`src/rtl/univ_shift_reg_if.sv`:
```
// Signal bundle for univ_shift_reg: mode/load/serial controls in, register state and status out.
// With PARITY_EN defined the bundle also carries the parity output.
interface univ_shift_reg_if #(
   parameter int WIDTH = 8
);
   logic [1:0]       mode;
   logic [WIDTH-1:0] data;
   logic             load;
   logic             ser_in;
   logic             ser_en;
   logic [WIDTH-1:0] out;
   logic             ser_out;
   logic             busy;
   logic             done;
`ifdef PARITY_EN
   logic             parity;

   modport master (
      output mode, data, load, ser_in, ser_en,
      input  out, ser_out, busy, done, parity
   );
   modport slave (
      input  mode, data, load, ser_in, ser_en,
      output out, ser_out, busy, done, parity
   );
`else
   modport master (
      output mode, data, load, ser_in, ser_en,
      input  out, ser_out, busy, done
   );
   modport slave (
      input  mode, data, load, ser_in, ser_en,
      output out, ser_out, busy, done
   );
`endif
endinterface

```
`src/rtl/univ_shift_reg.sv`:
```
// Universal shift register (PIPO / SIPO / PISO / SISO) with word-transfer busy/done tracking.
// Optional feature macro PARITY_EN: parity output plus a parity bit appended to serial words.
module univ_shift_reg #(
   parameter int WIDTH     = 8,
   parameter bit MSB_FIRST = 1'b1
) (
   input  logic            clk,
   input  logic            reset_,
   univ_shift_reg_if.slave bus
);

   localparam int CNT_W = $clog2(WIDTH + 1);
`ifdef PARITY_EN
   localparam int NBITS = WIDTH + 1;
`else
   localparam int NBITS = WIDTH;
`endif

   localparam logic [1:0] M_PIPO = 2'b00;
   localparam logic [1:0] M_SIPO = 2'b01;
   localparam logic [1:0] M_PISO = 2'b10;
   localparam logic [1:0] M_SISO = 2'b11;

   typedef enum logic {IDLE = 1'b0, SHIFT = 1'b1} state_t;

   state_t           r_state;
   logic [WIDTH-1:0] r_reg;
   logic [CNT_W-1:0] r_cnt;
   logic [1:0]       r_mode;
   logic             r_busy;
   logic             r_done;
   logic [CNT_W:0]   w_cnt_inc;
   logic             w_last;
   logic             w_abort;
   logic             w_load_ok;
   logic             w_exit;
`ifdef PARITY_EN
   logic             r_par_tx;
   logic             r_par_rx;
`endif

   // New bits enter at the end opposite the exit bit.
   function automatic logic [WIDTH-1:0] shift_in(input logic [WIDTH-1:0] v, input logic b);
      if (MSB_FIRST) return {v[WIDTH-2:0], b};
      return {b, v[WIDTH-1:1]};
   endfunction

   assign w_cnt_inc = {1'b0, r_cnt} + 1'b1;
   assign w_last    = (w_cnt_inc == (CNT_W + 1)'(NBITS));
   // r_mode holds the mode seen at the previous edge, i.e. the mode that owns a running transfer.
   assign w_abort   = r_busy && (bus.mode != r_mode);
   assign w_load_ok = bus.load && (r_state == IDLE);
   assign w_exit    = MSB_FIRST ? r_reg[WIDTH-1] : r_reg[0];

`ifdef PARITY_EN
   assign bus.ser_out = (r_state == SHIFT && r_cnt == CNT_W'(WIDTH)) ? r_par_tx : w_exit;
   assign bus.parity  = ^r_reg;
`else
   assign bus.ser_out = w_exit;
`endif
   assign bus.out  = r_reg;
   assign bus.busy = r_busy;
   assign bus.done = r_done;

   always_ff @(posedge clk or negedge reset_) begin
      if (!reset_) begin
         r_state  <= IDLE;
         r_reg    <= '0;
         r_cnt    <= '0;
         r_mode   <= M_PIPO;
         r_busy   <= 1'b0;
         r_done   <= 1'b0;
`ifdef PARITY_EN
         r_par_tx <= 1'b0;
         r_par_rx <= 1'b0;
`endif
      end else begin
         r_mode <= bus.mode;
         r_done <= 1'b0;
         if (w_abort) begin
            r_state <= IDLE;
            r_cnt   <= '0;
            r_busy  <= 1'b0;
         end else if (w_load_ok) begin
            r_reg <= bus.data;
            r_cnt <= '0;
            if (bus.mode == M_PISO) begin
               r_state  <= SHIFT;
               r_busy   <= 1'b1;
`ifdef PARITY_EN
               r_par_tx <= ^bus.data;
`endif
            end else begin
               r_state <= IDLE;
               r_busy  <= 1'b0;
            end
         end else if (bus.ser_en) begin
            case (bus.mode)
               M_SIPO: begin
                  if (w_last) begin
                     r_cnt  <= '0;
                     r_busy <= 1'b0;
                     r_done <= 1'b1;
`ifdef PARITY_EN
                     r_par_rx <= bus.ser_in;
`else
                     r_reg  <= shift_in(r_reg, bus.ser_in);
`endif
                  end else begin
                     r_reg  <= shift_in(r_reg, bus.ser_in);
                     r_cnt  <= w_cnt_inc[CNT_W-1:0];
                     r_busy <= 1'b1;
                  end
               end
               M_PISO: begin
                  if (r_state == SHIFT) begin
                     r_reg <= shift_in(r_reg, 1'b0);
                     if (w_last) begin
                        r_state <= IDLE;
                        r_cnt   <= '0;
                        r_busy  <= 1'b0;
                        r_done  <= 1'b1;
                     end else begin
                        r_cnt <= w_cnt_inc[CNT_W-1:0];
                     end
                  end
               end
               M_SISO: r_reg <= shift_in(r_reg, bus.ser_in);
               default: r_reg <= r_reg;
            endcase
         end
      end
   end

endmodule

```
`src/flat_wrapper.sv`:
```
// flat-port wrapper written by rule: the top's interface ports become plain ports
module univ_shift_reg_flat 
#(
   parameter int WIDTH     = 8,
   parameter bit MSB_FIRST = 1'b1
)
  (clk, reset_, bus_mode, bus_data, bus_load, bus_ser_in, bus_ser_en, bus_out, bus_ser_out, bus_busy, bus_done);
  univ_shift_reg_if #(.WIDTH(WIDTH)) bus_i ();
  input  logic clk;
  input  logic reset_;
  input wire logic [$bits(bus_i.mode)-1:0] bus_mode;
  input wire logic [$bits(bus_i.data)-1:0] bus_data;
  input wire logic [$bits(bus_i.load)-1:0] bus_load;
  input wire logic [$bits(bus_i.ser_in)-1:0] bus_ser_in;
  input wire logic [$bits(bus_i.ser_en)-1:0] bus_ser_en;
  output wire logic [$bits(bus_i.out)-1:0] bus_out;
  output wire logic [$bits(bus_i.ser_out)-1:0] bus_ser_out;
  output wire logic [$bits(bus_i.busy)-1:0] bus_busy;
  output wire logic [$bits(bus_i.done)-1:0] bus_done;
  assign bus_i.mode = bus_mode;
  assign bus_i.data = bus_data;
  assign bus_i.load = bus_load;
  assign bus_i.ser_in = bus_ser_in;
  assign bus_i.ser_en = bus_ser_en;
  assign bus_out = bus_i.out;
  assign bus_ser_out = bus_i.ser_out;
  assign bus_busy = bus_i.busy;
  assign bus_done = bus_i.done;
  univ_shift_reg #(.WIDTH(WIDTH), .MSB_FIRST(MSB_FIRST)) u_core (.clk(clk), .reset_(reset_), .bus(bus_i));
endmodule
```
`config.mk`:
```
export PLATFORM = ihp-sg13g2
export DESIGN_NAME = univ_shift_reg_flat
export DESIGN_NICKNAME = d
export VERILOG_FILES = /design/src/rtl/univ_shift_reg_if.sv /design/src/rtl/univ_shift_reg.sv /design/src/flat_wrapper.sv
export SDC_FILE = /design/constraint.sdc
export NUM_CORES = 1
export LEC_CHECK = 0
export ABC_AREA = 1
export BUFFER_PORTS_ARGS = -buffer_cell sg13g2_buf_1
export CORE_MARGIN = 20
export CORE_UTILIZATION = 40
export CTS_CLUSTER_DIAMETER = 40
export CTS_CLUSTER_SIZE = 6
export DETAILED_ROUTE_END_ITERATION = 7
export SLEW_MARGIN = 10
export SYNTH_ARGS = -nofsm -noshare
export SYNTH_HDL_FRONTEND = slang
export SYNTH_SLANG_ARGS = --single-unit
export TNS_END_PERCENT = 1
```
`constraint.sdc`:
```
create_clock -name clk -period 2.9 [get_ports clk]
set_input_delay 0.58 -clock clk [delete_from_list [all_inputs] [get_ports clk]]
set_output_delay 0.58 -clock clk [all_outputs]
set_load 0.03 [all_outputs]
```
# Word-level counts from Yosys, hierarchy flattened
# Cells that the tools add are included.
dict set report word_totals {
  reg_bits 17
  inputBits 15
  output_inout_bits 11
  elab_cells 58
}
dict set report op_classes {
  n_addsub 1
  eq_ne 8
  muxes 29
  n_bitwise 2
  reduce_logical 12
}
# op count
set op_table {}
lappend op_table {{two-way mux 8 bit} 3}
lappend op_table {{two-way mux 4 bit} 5}
lappend op_table {{two-way mux 1 bit} 17}
lappend op_table {{one-hot mux 8 bit (2 select lines)} 1}
lappend op_table {{nonzero test 3 bit} 3}
lappend op_table {{!= test 4 x 1 -> 1 bit, second input constant} 2}
lappend op_table {{one-hot mux 4 bit (2 select lines)} 1}
lappend op_table {{AND reduction 4 bit} 2}
lappend op_table {{adder 4 x 1 -> 5 bit, second input constant} 1}
lappend op_table {{equality test 5 x 4 -> 1 bit, second input constant} 1}
lappend op_table {{equality test 2 bit, second input constant} 2}
lappend op_table {{one-hot mux 1 bit (2 select lines)} 2}
lappend op_table {{nonzero test 4 bit} 1}
lappend op_table {{!= test 3 x 1 -> 1 bit, second input constant} 1}
lappend op_table {{AND reduction 3 bit} 1}
lappend op_table {{equality test 2 x 1 -> 1 bit, second input constant} 1}
lappend op_table {{logical AND 1 bit} 2}
lappend op_table {{!= test 2 bit} 1}
lappend op_table {{inverter 1 bit} 2}
lappend op_table {{AND reduction 2 bit} 1}
lappend op_table {{nonzero test 2 bit} 1}
lappend op_table {{OR reduction 2 bit} 1}

# Depth between registers and ports, before layout
# Gate-level depths: netlist of run 1.
dict set report logic_depth {
  word_depth 8
  depth_mapped 10
  mapped_depth_nobuf 10
}

# Worst setup path after synthesis of run 1
# No wires, ideal clock.
dict set report synth_path {
  kind {input to register}
  startpoint {in bus_load}
  endpoint {reg u_core.r_reg[0] (netlist: u_core.bus.out[0])}
  t_arrival_ps 1143
  path_slack_ps 1630
  path_stages 6
  path_buffers 2
  cell_sequence {nand2_2 > a22oi_1 > nand3_1 > buf_4 > buf_8 > o21ai_1}
}
dict set report synth_via {
  elab_chain_cells 3
  elab_cells_between_ends 6
}
# item line_no
set synth_rtl {}
lappend synth_rtl {{start, declared} flat_wrapper.sv:13} ;# input wire logic [$bits(bus_i.load)-1:0] bus_load;
lappend synth_rtl {{logical AND 1 bit *} univ_shift_reg.sv:52} ;# assign w_load_ok = bus.load && (r_state == IDLE);
lappend synth_rtl {{!= test 3 x 1 -> 1 bit (no line) (tied with other cells)} n/a}
lappend synth_rtl {{AND reduction 4 bit (no line)} n/a}
lappend synth_rtl {{end signal, assigned} univ_shift_reg.sv:85} ;# r_reg <= bus.data;
lappend synth_rtl {{end signal, assigned} univ_shift_reg.sv:107} ;# r_reg <= shift_in(r_reg, bus.ser_in);
lappend synth_rtl {{end signal, assigned} univ_shift_reg.sv:110} ;# r_reg <= shift_in(r_reg, bus.ser_in);
lappend synth_rtl {{end, declared} univ_shift_reg.sv:27} ;# logic [WIDTH-1:0] r_reg;
# Every way passes the cells marked *; elsewhere a longest branch is shown, timed or not.
# A chain may end at the register's enable or synchronous reset.

# Worst setup path after layout of run 1
dict set report layout_path {
  startpoint {in bus_mode[1]}
  endpoint {reg u_core.r_reg[2] (netlist: u_core.bus.out[2])}
}
dict set report layout_via {
  elab_chain_cells 5
  elab_cells_between_ends 13
}
# item line_no
set layout_rtl {}
lappend layout_rtl {{start, declared} flat_wrapper.sv:11} ;# input wire logic [$bits(bus_i.mode)-1:0] bus_mode;
lappend layout_rtl {{equality test 2 x 1 -> 1 bit or equality test 2 bit (tied branches)} univ_shift_reg.sv:98} ;# case (bus.mode)
lappend layout_rtl {{OR reduction 2 bit (no line)} n/a}
lappend layout_rtl {{one-hot mux 8 bit (2 select lines)} univ_shift_reg.sv:98}
lappend layout_rtl {{two-way mux 8 bit} univ_shift_reg.sv:97} ;# end else if (bus.ser_en) begin
lappend layout_rtl {{two-way mux 8 bit} univ_shift_reg.sv:84} ;# end else if (w_load_ok) begin
# Several ways; a longest one is shown, not always the timed one. The select of a mux whose other input is x is not followed.

==> results.py, run 1 <==
metrics = {
    "die": {
        "fp.dieW_um": 104,
        "io_pins": 26,
        "die_h_um": 104,
        "rows": 16,
        "die_area_sq_um": 10900,
        "initial_core_util": 0.428,
        "nWellTaps": 0,
        "core-area_sq_um": 3890,
    },
    "logic_synthesis": {
        "yosysUniqueCellTypes": 19,
        "synth-simple-area-share": 0.262,
        "synth_top_area_cell": "dfrbpq_1",
        "synth_area_leaders": "dfrbpq_1 50%, nand2_1 9.6%, o21ai_1 8.2%",
        "synth_comb_area_leader": "simple AND/OR/NAND/NOR gates",
        "synth_top_area_share": 0.501,
        "syn-cell-area_sq_um": 1660,
        "synthesis.nets": 129,
        "synth-seq-area-share": 0.501,
        "synth-xor-area-share": 0.0174,
        "syn_inst": 114,
        "avgSynthCellArea_sq_um": 14.6,
        "synthFlopType": "dfrbpq_1",
        "synth_compound_area_frac": 0.140,
        "muxShareOfSynthArea": 0,
        "synth_seq_cells": 17,
        "yosysWarnings": 1,
    },
    "place": {
        "dp_hpwl_um": 2490,
        "place.gp.congestion": 0.504,
        "io_buffers": 25,
    },
    "pwr": {
        "comb_power_share": 0.337,
        "powerDensity_nw_per_um2": 444,
        "switching_share": 0.327,
        "power_switching_uw": 276,
        "seqPwrFrac": 0.554,
        "ir_drop_mv": 5.26,
        "p_leak_nw": 129,
        "clkPwrFrac": 0.109,
        "intPower_uw": 568,
    },
    "clocking": {
        "clockBufferDepth": 2,
        "clock-sinks": 17,
        "htreeDepth": 2,
        "cts_resized": 0,
        "cts_tree": "done",
        "clkSlewWorstSetupHoldPaths_ns": 0.05,
        "cts_setup_buffers": 0,
        "numCtsBuffers": 5,
        "clkLatencyLatePin_ns": 0.19,
        "hold_buffers": 0,
        "cts_root_buf": "buf_2",
    },
    "detailed_routing": {
        "wl_um": 3070,
        "post_drt_wl_per_cell_um": 20.6,
        "antenna_left": 0,
        "wl_metal3_um": 1470,
        "dr_wl_metal4_um": 44,
        "via_count": 799,
        "drc_errors": 0,
        "first_pass_iters": 4,
        "vias_per_cell": 5.36,
        "drt_iter0_drc": 50,
        "wl_metal2_um": 1560,
    },
    "timing": {
        "holdWs_ns": 0.279,
        "tightestPinTransition_ns": 0.233,
        "tns_ns": 0,
        "slew_violations": 0,
        "finalCritPeriodShare": 0.447,
        "drv_fanout": 0,
        "fmax_mhz": 772,
        "slew-limit-headroom": 0.907,
        "fin_crit_ns": 1.30,
        "hold_violations": 0,
        "clock-skew-final_ns": 0.00425,
        "rsz0062_at_grt": "false",
        "setup_violations": 0,
    },
    "critical_path": {
        "crit_required_ns": 2.96,
        "crit_path_end_kind": "flip-flop",
        "reg2reg_from": "u_core.r_state",
        "r2r_slack_ns": 1.85,
        "slowest_delay_ns": 0.16,
        "rr_endpoint": "u_core.bus.out[7]",
        "start_kind": "input port",
        "cp_max_fo": 7,
        "worst_ep_arrival_time_ns": 1.35,
        "worstSetupPathType": "in2reg",
        "r2r_cells": 7,
        "crit_chain": "buf_1 > inv_1 > nor2_2 > nor2_2 > nand2_1 > nand3_1 > buf_1 > o21ai_1",
        "cp_slowest_cell": "buf_1",
    },
    "final_layout": {
        "nFillCells": 249,
        "nets": 163,
        "drive_gt1_frac": 0.0805,
        "num_antenna_cells": 0,
        "postLayoutCoreUtil": 0.488,
        "flow.area_growth_from_synthesis_pct": 14.1,
    },
    "hold_path": {
        "whs_endpoint": "u_core.r_cnt[3]",
        "worstHoldStart": "u_core.r_cnt[3]",
        "hold_depth": 2,
        "hp-class": "reg2reg",
    },
    "global_route": {
        "overflow": 0,
        "grt_pass1_wl_um": 4980,
        "grt_pass1_vias": 824,
        "grtUsageTotal": 0.0438,
        "antenna_found_initial": 0,
        "grt_max_degree": 9,
    },
    "run": {
        "max_cap_viol_count": 0,
    },
    "run_status": {
        "outcome": "complete, no violations",
    },
}
## metrics by stage
stage	cell area [sq um]	cells	setup slack [ns]	total power, mW
CTS	1900	149	1.62	0.854
global route	1900	149	1.49	0.900
detailed placement	1840	141	1.41	0.762
finish	1900	149	1.60	0.843
global placement	1840	141	1.45	0.754
floorplan	1660	114	1.63	0.691
## power by group through the flow
stage	sequential [mW]	combinational [mW]	clock [mW]
global route	0.474	0.319	0.107
global placement	0.471	0.283	0
CTS	0.468	0.290	0.0959
finish	0.467	0.285	0.0919
floorplan	0.519	0.171	0
detailed placement	0.474	0.288	0
## registers in the layout (all words and copies together), names as in the netlist
name,flops
u_core.bus.busy,1
u_core.bus.done,1
u_core.bus.out,8
u_core.r_cnt,4
u_core.r_mode,2
u_core.r_state,1
## Yosys cell counts (3+ instances only)
| library cell | count |
|---|---|
| nand2_1 | 22 |
| dfrbpq_1 | 17 |
| o21ai_1 | 15 |
| inv_1 | 11 |
| nand2b_1 | 10 |
| nor2_1 | 10 |
| a21oi_1 | 7 |
| a22oi_1 | 3 |
| nand2_2 | 3 |
| nand3_1 | 3 |
## placed cells by master, fill, tap and decap left out
cell type  netlist  final
nor2_2           2      2
nand2_2          3      3
nor2_1          10     10
nand2b_1        10     10
nor3_1           1      1
inv_4            2      2
nor2b_1          1      1
a21oi_1          7      7
dfrbpq_1        17     17
a22oi_1          3      3
xnor2_1          2      2
o21ai_1         15     15
nand3b_1         1      1
nand3_1          3      3
nand2_1         22     22
inv_1           11     14
buf_2            0      5
buf_1            2     31
## metal layers
metal / up-vias / global-route usage / part of all wire
Metal3: 12 / 0.0740 / 0.48
Metal4: 0 / 0 / 0.014
Metal5: - / 0 / 0
Metal2: 342 / 0.105 / 0.51
Metal1: 445 / - / -
## area by class of cell
cell class	count	area, sq um	share of cell area
multi-input combinational	80	697	0.367
inverter	13	81.6	0.0430
timing repair buffer	31	225	0.119
clock inverter	3	16.3	0.00860
sequential	17	833	0.439
clock buffer	5	45.4	0.0239
## worst max-delay path, delay by kind of cell
family | cells | cell delay, ns
compound gates | 1 | 0.12
buf+inv | 3 | 0.30
simple gates | 4 | 0.34
## logic make-up (layout without fill, tap and decap cells)
family                 after synthesis  after routing
AO/OA/AOI/OAI                       25             25
XOR/XNOR                             2              2
buffers and inverters               17             52
flip-flops                          17             17
AND/OR/NAND/NOR                     53             53
## how the worst max path moves through the flow
stage	startpoint	to	slack (ns)	cells after the start
global placement	bus_mode[0]	u_core.r_cnt[2]	1.45	7
finish	bus_mode[1]	u_core.bus.out[2]	1.60	8
floorplan	bus_load	u_core.bus.out[0]	1.63	6
CTS	bus_mode[1]	u_core.bus.out[2]	1.62	8
global route	bus_mode[1]	u_core.bus.out[7]	1.49	8
detailed placement	bus_mode[1]	u_core.bus.out[2]	1.41	8
No activity file was read; power rests on OpenSTA's default activity.
==> run 2: changes to the inputs <==
--- a/config.mk
+++ b/config.mk
@@ -5,7 +5,7 @@
 export SDC_FILE = /design/constraint.sdc
 export NUM_CORES = 1
 export LEC_CHECK = 0
-export ABC_AREA = 1
+export ABC_AREA = 0
 export BUFFER_PORTS_ARGS = -buffer_cell sg13g2_buf_1
 export CORE_MARGIN = 20
 export CORE_UTILIZATION = 40
==> constraint.sdc (replaced) <==
create_clock -name clk -period 1.3 [get_ports clk]
set_input_delay 0.26 -clock clk [delete_from_list [all_inputs] [get_ports clk]]
set_output_delay 0.26 -clock clk [all_outputs]
set_load 0.03 [all_outputs]
==> run 2 against run 1 <==
  * Flip-flop and latch count did not move
  * Global-route usage fell by 0.34 points
  * Clock skew rose by 0.0081 ns
  * Utilization rose by 3.2 points
  * Register-to-register slack got worse by 1.5 ns
  * Critical path type unchanged
  * Largest cell class unchanged
==> results.py, run 2 <==
metrics = {
    "run_status": {
        "outcome": "complete, no violations",
    },
    "pwr": {
        "powerDensity_nw_per_um2": 970,
        "p_leak_nw": 114,
        "ir_drop_mv": 4.05,
    },
    "logic_synthesis": {
        "synth_area_leaders": "dfrbpq_1 52%, mux2_1 16%, o21ai_1 2.9%",
        "synth-seq-area-share": 0.524,
        "synth_top_area_share": 0.524,
        "syn_inst": 82,
        "yosysWarnings": 1,
        "synthFlopType": "dfrbpq_1",
        "synthesis.nets": 97,
        "yosysUniqueCellTypes": 25,
        "synth.most_common_cell": "dfrbpq_1",
        "avgSynthCellArea_sq_um": 19.4,
        "syn-cell-area_sq_um": 1590,
        "synth_seq_cells": 17,
        "synth_top_area_cell": "dfrbpq_1",
        "yosys-top-cells-count": "17 x dfrbpq_1, 14 x mux2_1, 5 x inv_1, 5 x o21ai_1",
    },
    "critical_path": {
        "cp_slowest_cell": "mux2_1",
        "worstSetupPathType": "in2reg",
        "crit_path_end_kind": "flip-flop",
        "crit_chain": "buf_1 > xnor2_1 > a21oi_2 > nor2_2 > mux2_1",
        "cp_max_fo": 7,
        "cp_top_family": "multiplexers",
        "crit_required_ns": 1.36,
        "r2r_slack_ns": 0.31,
        "critPathBufInv": 1,
        "worst_ep_arrival_time_ns": 1.06,
        "start_kind": "input port",
        "slowest_delay_ns": 0.21,
    },
    "timing": {
        "holdWs_ns": 0.232,
        "tightestPinTransition_ns": 0.226,
        "clock-skew-final_ns": 0.0124,
        "setup_violations": 0,
        "slew-limit-headroom": 0.910,
        "drv_fanout": 0,
        "tns_ns": 0,
        "hold_violations": 0,
        "slew_violations": 0,
        "fmax_mhz": 1010,
        "finalCritPeriodShare": 0.764,
        "fin_crit_ns": 0.994,
        "setup_ws_ns": 0.306,
        "rsz0062_at_grt": "false",
    },
    "global_route": {
        "grt_pass1_vias": 685,
        "grtUsageTotal": 0.0404,
        "grt_max_degree": 9,
        "overflow": 0,
        "grt_pass1_wl_um": 4540,
        "antenna_found_initial": 0,
    },
    "detailed_routing": {
        "wl_metal3_um": 1260,
        "vias_per_cell": 5.64,
        "wl_metal2_um": 1570,
        "via_count": 654,
        "first_pass_iters": 4,
        "drc_errors": 0,
        "post_drt_wl_per_cell_um": 24.5,
        "dr_wl_metal4_um": 2,
        "wl_um": 2840,
        "antenna_left": 0,
        "drt_iter0_drc": 27,
    },
    "final_layout": {
        "nets": 130,
        "num_antenna_cells": 0,
        "final_cell_mix": "29 x buf_1, 17 x dfrbpq_1, 14 x mux2_1",
        "final_common_cell": "buf_1",
        "multi_input_area_sq_um": 706,
        "nFillCells": 207,
        "regArea_sq_um": 833,
        "fin_area_sq_um": 1840,
        "drive_gt1_frac": 0.103,
        "largest_reg_flops": 8,
        "flow.area_growth_from_synthesis_pct": 15.6,
    },
    "die": {
        "nWellTaps": 0,
        "io_pins": 26,
        "fp.dieW_um": 103,
        "die_area_sq_um": 10600,
        "initial_core_util": 0.449,
        "die_h_um": 103,
        "core-area_sq_um": 3540,
        "rows": 15,
    },
    "clocking": {
        "numCtsBuffers": 5,
        "htreeDepth": 2,
        "cts_resized": 0,
        "clkSlewWorstSetupHoldPaths_ns": 0.05,
        "clkLatencyLatePin_ns": 0.19,
        "cts_setup_buffers": 0,
        "clockBufferDepth": 2,
        "hold_buffers": 0,
        "cts_root_buf": "buf_2",
        "clock-sinks": 17,
        "cts_tree": "done",
    },
    "run": {
        "max_cap_viol_count": 0,
    },
    "place": {
        "dp_hpwl_um": 2260,
        "io_buffers": 25,
        "placedInstanceArea_sq_um": 1780,
        "pre_cts_ws_ns": 0.104,
        "place.gp.congestion": 0.510,
    },
    "hold_path": {
        "hp-class": "in2reg",
    },
}
-- run 2: area by class of cell --
cell class,count,share of cell area
multi-input combinational,57,0.384
timing repair buffer,29,0.115
clock inverter,3,0.00888
clock buffer,5,0.0247
sequential,17,0.453
inverter,5,0.0148
-- run 2: final timing paths --
| kind | start | end | depth (start not counted) |
|---|---|---|---|
| max | bus_mode[0] | u_core.bus.out[5] | 5 |
| min | bus_mode[1] | u_core.r_mode[1] | 1 |
| max reg2reg | u_core.r_state | u_core.bus.out[5] | 4 |
| min reg2reg | u_core.r_cnt[3] | u_core.r_cnt[3] | 2 |
| max in group asynchronous | reset_ | u_core.bus.out[2] | 2 |
| min in group asynchronous | reset_ | u_core.bus.out[0] | 1 |
-- run 2: cells by family (layout without fill, tap and decap cells) --
| logic type | count (synthesis) | count (layout) | synth area share |
|---|---|---|---|
| and+or+nand+nor | 26 | 26 | 0.161 |
| DFF | 17 | 17 | 0.524 |
| AOI/OAI and AO/OA | 14 | 14 | 0.0959 |
| muxes | 14 | 14 | 0.160 |
| buffers and inverters | 8 | 42 | 0.0320 |
| xor gates and xnor gates | 3 | 3 | 0.0274 |
-- run 2: worst register-to-register path: stages, from the launching register on --
cell      delay, ns
dfrbpq_1       0.25
a21o_1         0.14
a21oi_2        0.08
nor2_2         0.18
mux2_1         0.21
-- run 2: layer usage --
layer   global-route usage  part of all wire  up-vias
Metal1                   -                 -      363
Metal2               0.103              0.55      289
Metal3              0.0634              0.44        2
Metal4                   0           0.00070        0
Metal5                   0                 0        -
-- run 2: where the power goes --
part | total, mW | internal, mW | switching (mW)
clock | 0.201 | 0.0833 | 0.118
sequential | 0.996 | 0.924 | 0.0715
combinational | 0.586 | 0.260 | 0.326
total | 1.78 | 1.27 | 0.515
-- run 2: per-stage QoR --
step	instances	util	total power, mW
detailed placement	108	0.502	1.60
floorplan	82	-	1.44
global placement	108	0.502	1.59
CTS	116	0.519	1.81
finish	116	0.519	1.78
global route	116	0.519	1.87
==> run 3: changes to the inputs <==
==> constraint.sdc (replaced) <==
create_clock -name clk -period 1 [get_ports clk]
set_input_delay 0.2 -clock clk [delete_from_list [all_inputs] [get_ports clk]]
set_output_delay 0.2 -clock clk [all_outputs]
set_load 0.03 [all_outputs]
==> run 3 against run 2 <==
  * Wire length grew 0.39%
  * First-iteration DRC count increased by 15%
  * Clock-buffer cell count unchanged
  * Cell area rose by 3.9%
  * Non-clock buffer count is 5 higher
  * Register-to-register slack got worse by 0.23 ns
  * Global-route usage hardly changed
  * Setup slack worse by 0.23 ns
  * Clock skew down 0.0072 ns
  * Cell count rose by 4.3%
  * Die area stayed put
  * Critical path type is now reg2reg
  * Largest cell class unchanged
  * Highest routed layer unchanged
==> results.py, run 3 (synthesis results as in run 2) <==
metrics = {
    "final_layout": {
        "final_cell_mix": "30 x buf_1, 17 x dfrbpq_1, 14 x mux2_1",
        "flow.area_growth_from_synthesis_pct": 20.2,
        "nets": 135,
        "nFillCells": 206,
        "num_antenna_cells": 0,
        "final_common_cell": "buf_1",
        "regArea_sq_um": 833,
        "postLayoutCoreUtil": 0.540,
        "multi_input_area_sq_um": 706,
        "drive_gt1_frac": 0.132,
        "fin_area_sq_um": 1910,
        "largest_reg_flops": 8,
    },
    "timing": {
        "holdWs_ns": 0.152,
        "slew-limit-headroom": 0.939,
        "tightestPinTransition_ns": 0.154,
        "slew_violations": 0,
        "tns_ns": 0,
        "setup_violations": 0,
        "drv_fanout": 0,
        "fin_crit_ns": 0.920,
        "fmax_mhz": 1090,
        "hold_violations": 0,
        "setup_ws_ns": 0.0796,
        "clock-skew-final_ns": 0.00516,
        "rsz0062_at_grt": "false",
        "finalCritPeriodShare": 0.920,
    },
    "global_route": {
        "grt_pass1_wl_um": 4420,
        "antenna_found_initial": 0,
        "grt_max_degree": 9,
        "grt_pass1_vias": 714,
        "overflow": 0,
        "grtUsageTotal": 0.0400,
    },
    "clocking": {
        "clkSlewWorstSetupHoldPaths_ns": 0.06,
        "numCtsBuffers": 5,
        "htreeDepth": 2,
        "hold_buffers": 0,
        "cts_resized": 0,
        "clockBufferDepth": 2,
        "cts_root_buf": "buf_2",
        "cts_setup_buffers": 0,
        "clock-sinks": 17,
        "cts_tree": "done",
        "clkLatencyLatePin_ns": 0.19,
    },
    "die": {
        "core-area_sq_um": 3540,
        "die_area_sq_um": 10600,
        "nWellTaps": 0,
        "rows": 15,
        "initial_core_util": 0.449,
        "die_h_um": 103,
        "io_pins": 26,
        "fp.dieW_um": 103,
    },
    "detailed_routing": {
        "wl_metal2_um": 1520,
        "dr_wl_metal4_um": 19,
        "vias_per_cell": 5.65,
        "via_count": 684,
        "drt_iter0_drc": 31,
        "first_pass_iters": 4,
        "drc_errors": 0,
        "antenna_left": 0,
        "post_drt_wl_per_cell_um": 23.5,
        "wl_um": 2850,
        "wl_metal3_um": 1310,
    },
    "run": {
        "max_cap_viol_count": 0,
    },
    "place": {
        "dp_hpwl_um": 2290,
        "pre_cts_ws_ns": -0.0214,
        "placedInstanceArea_sq_um": 1850,
        "place.gp.congestion": 0.511,
        "io_buffers": 25,
    },
    "critical_path": {
        "slowest_delay_ns": 0.25,
        "start_kind": "flip-flop",
        "crit_chain": "nand3b_1 > a21o_1 > buf_1 > nor3_1 > nor3_1",
        "worst_ep_arrival_time_ns": 1.00,
        "cpMostUsedCell": "nor3_1",
        "crit_required_ns": 1.08,
        "cp_max_fo": 6,
        "crit_path_end_kind": "flip-flop",
        "worstSetupPathType": "reg2reg",
        "cp_slowest_cell": "dfrbpq_1",
    },
    "pwr": {
        "p_leak_nw": 110,
        "powerDensity_nw_per_um2": 1250,
        "ir_drop_mv": 7.92,
    },
    "run_status": {
        "outcome": "complete, no violations",
    },
    "hold_path": {
        "hp-class": "in2reg",
    },
}
## run 3: worst max-delay path, delay by kind of cell, from the launching register on
kind            cells  cell delay (ns)
simple gates        3             0.27
flops               1             0.25
compound gates      1             0.20
buf+inv             1             0.10
## run 3: per-stage QoR
stage          cells  power (mW)
2_1_floorplan     82        1.87
3_3_place_gp     113        2.13
3_5_place_dp     113        2.15
4_1_cts          121        2.41
5_1_grt          121        2.49
6_report         121        2.38
## run 3: layout make-up
type                       instances  area share
clock inverter                     3     0.00855
clock buffer                       5      0.0237
multi-input combinational         57       0.369
inverter                           5      0.0142
sequential                        17       0.436
timing repair buffer              34       0.148
## run 3: worst paths after layout
path	start	endpoint	slack, ns	cells after the start
max	u_core.r_state	u_core.r_cnt[3]	0.08	5
min	bus_mode[0]	u_core.r_mode[0]	0.15	1
max reg2reg	u_core.r_state	u_core.r_cnt[3]	0.08	5
min reg2reg	u_core.r_cnt[3]	u_core.r_cnt[3]	0.29	2
max in group asynchronous	reset_	u_core.bus.out[5]	0.54	2
min in group asynchronous	reset_	u_core.bus.out[0]	0.26	1
## run 3: report_power, final
group	internal [mW]	switching [mW]	total [mW]
registers	1.20	0.0896	1.29
clock network	0.108	0.158	0.266
logic	0.389	0.436	0.824
total	1.70	0.683	2.38
## run 3: layer usage
metal | up-vias | track usage | share of wire
Metal1 | 376 | - | -
Metal2 | 299 | 0.0995 | 0.53
Metal3 | 9 | 0.0647 | 0.46
Metal4 | 0 | 0 | 0.0067
Metal5 | - | 0 | 0
